<file path="config.mk">
export PLATFORM = ihp-sg13g2
export DESIGN_NAME = time_rollover_detect_flat
export DESIGN_NICKNAME = d
export VERILOG_FILES = /design/src/rtl/time_rollover_detect_pkg.sv /design/src/rtl/time_rollover_detect_if.sv /design/src/rtl/time_rollover_detect_event_lock.sv /design/src/rtl/time_rollover_detect.sv /design/src/flat_wrapper.sv
export SDC_FILE = /design/constraint.sdc
export NUM_CORES = 1
export LEC_CHECK = 0
export ABC_AREA = 1
export BUFFER_PORTS_ARGS = -buffer_cell sg13g2_buf_2
export CORE_ASPECT_RATIO = 1.1
export CORE_MARGIN = 25
export CORE_UTILIZATION = 40
export DETAILED_ROUTE_END_ITERATION = 12
export GPL_TIMING_DRIVEN = 0
export PLACE_DENSITY = 0.65
export REMOVE_ABC_BUFFERS = 1
export SETUP_SLACK_MARGIN = 0.5
export SLEW_MARGIN = 20
export SYNTH_ARGS = -nofsm -noshare
export SYNTH_HDL_FRONTEND = slang
export SYNTH_HIERARCHICAL = 1
export SYNTH_SLANG_ARGS = --single-unit
</file>
<file path="constraint.sdc">
create_clock -name clk -period 1 [get_ports clk]
set_input_delay 0.1 -clock clk [delete_from_list [all_inputs] [get_ports clk]]
set_output_delay 0.1 -clock clk [all_outputs]
set_load 0.05 [all_outputs]
</file>
<file path="src/rtl/time_rollover_detect_pkg.sv">
// time_rollover_detect_pkg: shared constants and lock-state encoding (ALARM_EN selects the alarm option elsewhere)
package time_rollover_detect_pkg;
  localparam int DIGIT_W = 4;
  // Terminal values are held BCD-encoded so they compare directly against digit pairs
  localparam logic [7:0] SEC_MIN_MAX  = 8'h59;
  localparam logic [7:0] H24_MAX      = 8'h23;
  localparam logic [7:0] H12_MAX      = 8'h12;
  localparam logic [7:0] H12_MERIDIAN = 8'h11;
  typedef enum logic {IDLE, LOCK} lock_state_e;
endpackage

</file>
<file path="src/rtl/time_rollover_detect_if.sv">
// time_rollover_detect_if: time word in, wrap/meridian/error flags out; ALARM_EN adds the alarm signals
interface time_rollover_detect_if #(parameter int NUM_DIGITS = 6);
  import time_rollover_detect_pkg::*;
  logic                          tick_i;
  logic                          mode_12h_i;
  logic [DIGIT_W*NUM_DIGITS-1:0] bcd_i;
  logic                          wrap_o;
  logic                          term_o;
  logic                          pm_o;
  logic                          bcd_err_o;
`ifdef ALARM_EN
  logic                          alarm_set_i;
  logic [DIGIT_W*NUM_DIGITS-1:0] alarm_bcd_i;
  logic                          alarm_pm_i;
  logic                          alarm_on_i;
  logic                          alarm_o;
  modport master (output tick_i, mode_12h_i, bcd_i, alarm_set_i, alarm_bcd_i, alarm_pm_i, alarm_on_i,
                  input wrap_o, term_o, pm_o, bcd_err_o, alarm_o);
  modport slave (input tick_i, mode_12h_i, bcd_i, alarm_set_i, alarm_bcd_i, alarm_pm_i, alarm_on_i,
                 output wrap_o, term_o, pm_o, bcd_err_o, alarm_o);
`else
  modport master (output tick_i, mode_12h_i, bcd_i, input wrap_o, term_o, pm_o, bcd_err_o);
  modport slave (input tick_i, mode_12h_i, bcd_i, output wrap_o, term_o, pm_o, bcd_err_o);
`endif
endinterface

</file>
<file path="src/rtl/time_rollover_detect_event_lock.sv">
// time_rollover_detect_event_lock: fires once on a ticked match, then locks until the match drops
module time_rollover_detect_event_lock
  import time_rollover_detect_pkg::*;
(
  input  logic clk,
  input  logic rst_n,
  input  logic match_i,
  input  logic tick_i,
  output logic fire_o
);
  lock_state_e state_q;
  assign fire_o = (state_q == IDLE) & tick_i & match_i;
  // Enter LOCK on the firing cycle; leave only once the watched value no longer matches
  always_ff @(posedge clk or negedge rst_n)
    if (!rst_n) state_q <= IDLE;
    else        state_q <= fire_o ? LOCK : (match_i ? state_q : IDLE);
endmodule

</file>
<file path="src/rtl/time_rollover_detect.sv">
// time_rollover_detect: two-stage BCD terminal-count detector with one-shot WRAP and PM tracking (ALARM_EN adds alarm)
module time_rollover_detect
  import time_rollover_detect_pkg::*;
#(
  parameter int NUM_DIGITS = 6
) (
  input logic                   clk,
  input logic                   rst_n,
  time_rollover_detect_if.slave tr
);
  localparam int W = DIGIT_W*NUM_DIGITS;
  logic [W-1:0] bcd_q;
  logic         tick_q, mode_q;
  logic [7:0]   top;
  logic         low_ok, err, term_hit, mer_hit, wrap_fire, mer_fire;
  logic         wrap_q, term_q, pm_q, err_q;
  assign top = bcd_q[W-1 -: 8];
  // Lower pairs must read 59, every digit must be decimal and each tens digit in range
  always_comb begin
    low_ok = 1'b1;
    err = top[7:4] > (mode_q ? 4'd1 : 4'd2);
    for (int p = 0; p < NUM_DIGITS/2-1; p++) begin
      low_ok &= bcd_q[8*p +: 8] == SEC_MIN_MAX;
      err |= bcd_q[8*p+4 +: 4] > 4'd5;
    end
    for (int k = 0; k < NUM_DIGITS; k++) err |= bcd_q[4*k +: 4] > 4'd9;
    term_hit = ~err & low_ok & (top == (mode_q ? H12_MAX : H24_MAX));
    mer_hit = ~err & mode_q & low_ok & (top == H12_MERIDIAN);
  end
  time_rollover_detect_event_lock u_wrap (.clk(clk), .rst_n(rst_n), .match_i(term_hit), .tick_i(tick_q), .fire_o(wrap_fire));
  time_rollover_detect_event_lock u_mer (.clk(clk), .rst_n(rst_n), .match_i(mer_hit), .tick_i(tick_q), .fire_o(mer_fire));
`ifdef ALARM_EN
  logic [W-1:0] alm_bcd_q;
  logic         alm_pm_q, on_q, alm_hit, alm_fire, alarm_q;
  assign alm_hit = on_q & ~err & (bcd_q == alm_bcd_q) & (~mode_q | (pm_q == alm_pm_q));
  time_rollover_detect_event_lock u_alm (.clk(clk), .rst_n(rst_n), .match_i(alm_hit), .tick_i(tick_q), .fire_o(alm_fire));
  // Alarm setting loads directly; a match in the load cycle still sees the previous setting
  always_ff @(posedge clk or negedge rst_n)
    if (!rst_n) begin
      alm_bcd_q <= '0;
      alm_pm_q <= 1'b0;
      on_q <= 1'b0;
      alarm_q <= 1'b0;
    end else begin
      if (tr.alarm_set_i) begin
        alm_bcd_q <= tr.alarm_bcd_i;
        alm_pm_q <= tr.alarm_pm_i;
      end
      on_q <= tr.alarm_on_i;
      alarm_q <= alm_fire;
    end
  assign tr.alarm_o = alarm_q;
`endif
  // Stage 1 samples the time word alongside its tick and mode
  always_ff @(posedge clk or negedge rst_n)
    if (!rst_n) begin
      bcd_q <= '0;
      tick_q <= 1'b0;
      mode_q <= 1'b0;
    end else begin
      bcd_q <= tr.bcd_i;
      tick_q <= tr.tick_i;
      mode_q <= tr.mode_12h_i;
    end
  // Stage 2 registers the flags; PM toggles at 11:59[:59] and is held clear in 24 h mode
  always_ff @(posedge clk or negedge rst_n)
    if (!rst_n) begin
      wrap_q <= 1'b0;
      term_q <= 1'b0;
      pm_q <= 1'b0;
      err_q <= 1'b0;
    end else begin
      wrap_q <= wrap_fire;
      term_q <= term_hit;
      pm_q <= mode_q & (pm_q ^ mer_fire);
      err_q <= err;
    end
  assign tr.wrap_o = wrap_q;
  assign tr.term_o = term_q;
  assign tr.pm_o = pm_q;
  assign tr.bcd_err_o = err_q;
endmodule

</file>
<file path="src/flat_wrapper.sv">
// flat-port wrapper written by rule: the top's interface ports become plain ports
module time_rollover_detect_flat import time_rollover_detect_pkg::*;
#(
  parameter int NUM_DIGITS = 6
)
  (clk, rst_n, tr_tick_i, tr_mode_12h_i, tr_bcd_i, tr_wrap_o, tr_term_o, tr_pm_o, tr_bcd_err_o);
  time_rollover_detect_if #(.NUM_DIGITS(NUM_DIGITS)) tr_i ();
  input logic clk;
  input logic rst_n;
  input wire logic [$bits(tr_i.tick_i)-1:0] tr_tick_i;
  input wire logic [$bits(tr_i.mode_12h_i)-1:0] tr_mode_12h_i;
  input wire logic [$bits(tr_i.bcd_i)-1:0] tr_bcd_i;
  output wire logic [$bits(tr_i.wrap_o)-1:0] tr_wrap_o;
  output wire logic [$bits(tr_i.term_o)-1:0] tr_term_o;
  output wire logic [$bits(tr_i.pm_o)-1:0] tr_pm_o;
  output wire logic [$bits(tr_i.bcd_err_o)-1:0] tr_bcd_err_o;
  assign tr_i.tick_i = tr_tick_i;
  assign tr_i.mode_12h_i = tr_mode_12h_i;
  assign tr_i.bcd_i = tr_bcd_i;
  assign tr_wrap_o = tr_i.wrap_o;
  assign tr_term_o = tr_i.term_o;
  assign tr_pm_o = tr_i.pm_o;
  assign tr_bcd_err_o = tr_i.bcd_err_o;
  time_rollover_detect #(.NUM_DIGITS(NUM_DIGITS)) u_core (.clk(clk), .rst_n(rst_n), .tr(tr_i));
endmodule
</file>
==> out/results.env <==
FINALHOLDVIOLCOUNT=0
PEAKVDDDROP_mV=6.48
INITIAL_CORE_UTILIZATION=0.422
ROUTE.VIAS.TOTAL=772
YS_TOP_CELLS_BY_COUNT='dfrbpq_1, nand2_1, nor2_2, nor2_1, nor2b_1'
YS_TYPES=12
SYNTH_TOP_AREA_CELL='dfrbpq_1'
TIMING.FMAX_MHz=976
SYNTH.FF_LATCH_COUNT=32
PRE_CTS_WS_NS=-0.0539
SYNTH-WARNING-COUNT=6
DESIGN_POWER_TOTAL_mW=2.51
VIA_PER_INST=4.68
PLACE_HPWL_UM=2510
CORE_REGION_AREA_SQ_UM=4830
TIMING.CRITICAL_PATH.SLOWEST_STAGE_CELL='dfrbpq_1'
CTS.ROOT.BUFFER_CELL='buf_4'
WORST_HOLD_PATH_TYPE='in2async'
NETLIST_TOP_CELLS_AREA='dfrbpq_1, nand2_1, nor2_2'
MAXIMUM_NUMBER_OF_PINS_ON_ONE_NET_BEFORE_GLOBAL_ROUTE_REPAIR=9
YS.FLOP_TYPE='dfrbpq_1'
GR-TOTAL-OVERFLOW=0
NUMCLOCKSINKS=32
ROUTED_WIRE_LENGTH_UM=3540
FRACTION_OF_LAYOUT_INSTANCES_USING_A_DRIVE_STRENGTH_ABOVE_1=0.418
FINAL_CYCLE_UTILIZATION_OF_THE_CRITICAL_PATH=1.02
PLACE_AREA_SQ_UM=2350
SETUP.WORST_PATH.START_CLASS='register'
P_INT_mW=2.18
MAX-SLEW-MARGIN-REL=0.917
OUTCOME='finished, violations left'
SYN_AREA_SQ_UM=2040
WORST_REG2REG_PATH_DEPTH=10
DRT-PASS1-ITER-COUNT=3
BUF_INV_STAGES_CRIT_PATH=0
DIE-WIDTH_UM=118
LAYOUT-AREA-OVERHEAD-VS-SYNTH_PCT=51.7
FINALWORSTPATHREQUIREDPERIOD_NS=1.02
DRT_DRC_VIOLATIONS_LEFT=0
SWITCHING_SHARE=0.132
DRV_FANOUT=0
FINAL_UTIL=0.640
DETAILEDROUTE.FIRSTITERATIONVIOLATIONS=54
SETUP-VIOLATIONS-FINAL=2
CP.ARRIVAL_NS=1.12
POWER_PER_CELL_AREA_nW_PER_UM2=814
GRT_USAGE=0.0366
CRITICAL_PATH.MAX_FANOUT=3
SYNTHMOSTINSTANTIATEDCELL='dfrbpq_1'
WORST_PATH_REQUIRED_NS=1.10
NUM_IO_PINS=32
COMBPWRFRAC=0.064
YOSYSTOPAREACELLSHARE=0.770
CP_COMMON_CELL='nand2_2'
CAP_VIOL_MAX_COUNT=0
ROW_COUNT=19
DRT.ANTENNA.VIOLATING_NETS=0
ANTENNA_FOUND_INITIAL=0
FIN_CELLS=165
LEAKAGE_nW=135
SETUP.WORST_PATH.CLASS='reg2reg'
FINAL.SETUP.WORST_SLACK_NS=-0.0246
CLOCK_PATH_BUFFERS=2
TOTAL_SWITCHING_POWER_mW=0.331
SEQ_AREA_FRAC_SYNTH=0.770
PORTBUFFERS=31
WORST-PATH-STAGES=10
SYNTHESIS.AREA_PER_INSTANCE_SQ_UM=23.7
WORSTMARGINPINSLEW_NS=0.208
CTS_TREE='done'
N_ANTENNA_CELL=0
LAYOUT.FILLER_CELLS=236
HTREEDEPTH=3
CLK_PIN_SLEW_WORST_PATHS_NS=0.04
DPL.CELL_COUNT=122
UNREPAIRED_SETUP_ENDPOINTS_AFTER_GLOBAL_ROUTING='yes'
CP_SLOWEST_STAGE_DELAY_NS=0.18
GRT_FIRST_PASS_WIRELENGTH_UM=5650
LAYOUT.CELL_AREA.NON_FILLER_SQ_UM=3090
ROUTABILITYCONGESTION=0.497
TAPCELL.INSERTED=0
CRIT_PATH_CELL_TRACE='nor2_2 -> nand2_2 -> nor2_2 -> nand3_1 -> nor3_2 -> nand2_2 -> nor2_2 -> nand2_2 -> nand2_2 -> nor2_1'
CRITICAL_PATH.ENDPOINT_TYPE='register'
CTS-BUFFERS-INSERTED=9
FIRST_GLOBAL_VIAS=874
PWR-SHARE-CLK=0.237
FLOORPLAN.DIE_AREA_SQ_UM=14700
CELL_COUNT_AFTER_SYNTHESIS=86
VIOLATIONS='negative setup slack'
WORSTSKEWPAIRLATENCY_NS=0.21
DIE_HEIGHT_UM=125
FINAL_NETS=195
CRIT_FAMILY='simple AND/OR/NAND/NOR gates'
ROUTED_WIRE_LENGTH_PER_INSTANCE_UM=21.4
TIMING_MAX_TRANSITION_VIOLATIONS_FINAL=0
SEQ_POWER_SHARE=0.700
TIMING.CLOCK.SKEW_NS=0.00231
## power by group through the flow
| stage | Clock (mW) | Combinational (mW) | Sequential [mW] |
|---|---|---|---|
| after floorplan | 0 | 0.0268 | 1.77 |
| after global placement | 0 | 0.0759 | 1.77 |
| after detailed placement | 0 | 0.0832 | 1.77 |
| after CTS | 0.611 | 0.160 | 1.76 |
| after global routing | 0.659 | 0.175 | 1.76 |
| final | 0.594 | 0.160 | 1.76 |
## logic make-up after synthesis
group / Yosys count / share of synthesized area
simple gates: 50 / 0.215
buf+inv: 3 / 0.00802
flops: 32 / 0.770
xor+xnor: 1 / 0.00713
## cell type report
class | count | area [sq um] | area share
Clock buffer | 9 | 131 | 0.0423
Inverter | 3 | 16.3 | 0.00529
Multi-Input combinational cell | 51 | 477 | 0.155
Sequential cell | 32 | 1580 | 0.511
Timing Repair Buffer | 70 | 887 | 0.287
## cells in the final DEF (no fill, tap or decap), drive strengths merged
master / instances
nor2b: 6
xor2: 1
nand4: 2
nand2b: 1
dlygate4sd3: 26
nor3: 3
nand2: 20
dfrbpq: 32
nand3: 1
inv: 3
buf: 53
nor2: 17
## final timing paths
kind	start	to	slack (ns)
setup / recovery	u_core/bcd_q[7]$_DFF_PN0_	u_core/tr.pm_o$_DFF_PN0_	-0.02
setup reg to reg	u_core/bcd_q[7]$_DFF_PN0_	u_core/tr.pm_o$_DFF_PN0_	-0.02
min in group clk	u_core/u_wrap/state_q$_DFFE_PN0P_	u_core/tr.wrap_o$_DFF_PN0_	0.26
hold reg to reg	u_core/u_wrap/state_q$_DFFE_PN0P_	u_core/tr.wrap_o$_DFF_PN0_	0.26
hold / removal	rst_n	u_core/tr.wrap_o$_DFF_PN0_	0.18
max in group asynchronous	rst_n	u_core/bcd_q[14]$_DFF_PN0_	0.55
## layer usage
layer | vias up | share of wire | global-route usage | wire (um)
Metal1 | 458 | - | - | -
Metal2 | 308 | 0.60 | 0.0972 | 2120
Metal3 | 6 | 0.39 | 0.0540 | 1390
Metal4 | 0 | 0.0071 | 0 | 25
Metal5 | - | 0 | 0 | 0
## flip-flops by register name, indices dropped and copies added, names as in the netlist
name                   cells
u_core/bcd_q              24
u_core/mode_q              1
u_core/tick_q              1
u_core/tr.bcd_err_o        1
u_core/tr.pm_o             1
u_core/tr.term_o           1
u_core/tr.wrap_o           1
u_core/u_mer/state_q       1
u_core/u_wrap/state_q      1
## worst register-to-register path, stage delays in order, from the launching register on
cell      delay (ns)
dfrbpq_1        0.18
nor2_2          0.08
nand2_2         0.06
nor2_2          0.06
nand3_1         0.14
nor3_2          0.14
nand2_2         0.08
nor2_2          0.08
nand2_2         0.06
nand2_2         0.03
nor2_1          0.03
## through the flow
stage               hold WS, ns  setup TNS, ns
global placement          0.191        -0.0269
CTS                       0.172        -0.0128
floorplan                 0.132              0
finish                    0.177        -0.0279
global route              0.172         -0.395
detailed placement        0.191        -0.0539
## repair_timing
action / in CTS / in global routing
hold buffers: 26 / 0
pin swaps: 13 / 7
setup buffers: 7 / 1
cloned: 0 / 0
resized for setup: 21 / 6
endpoints found under the hold margin: 26 / 0
setup endpoints to repair: 26 / 10
Note: power is estimated with default switching activity, not from simulation.
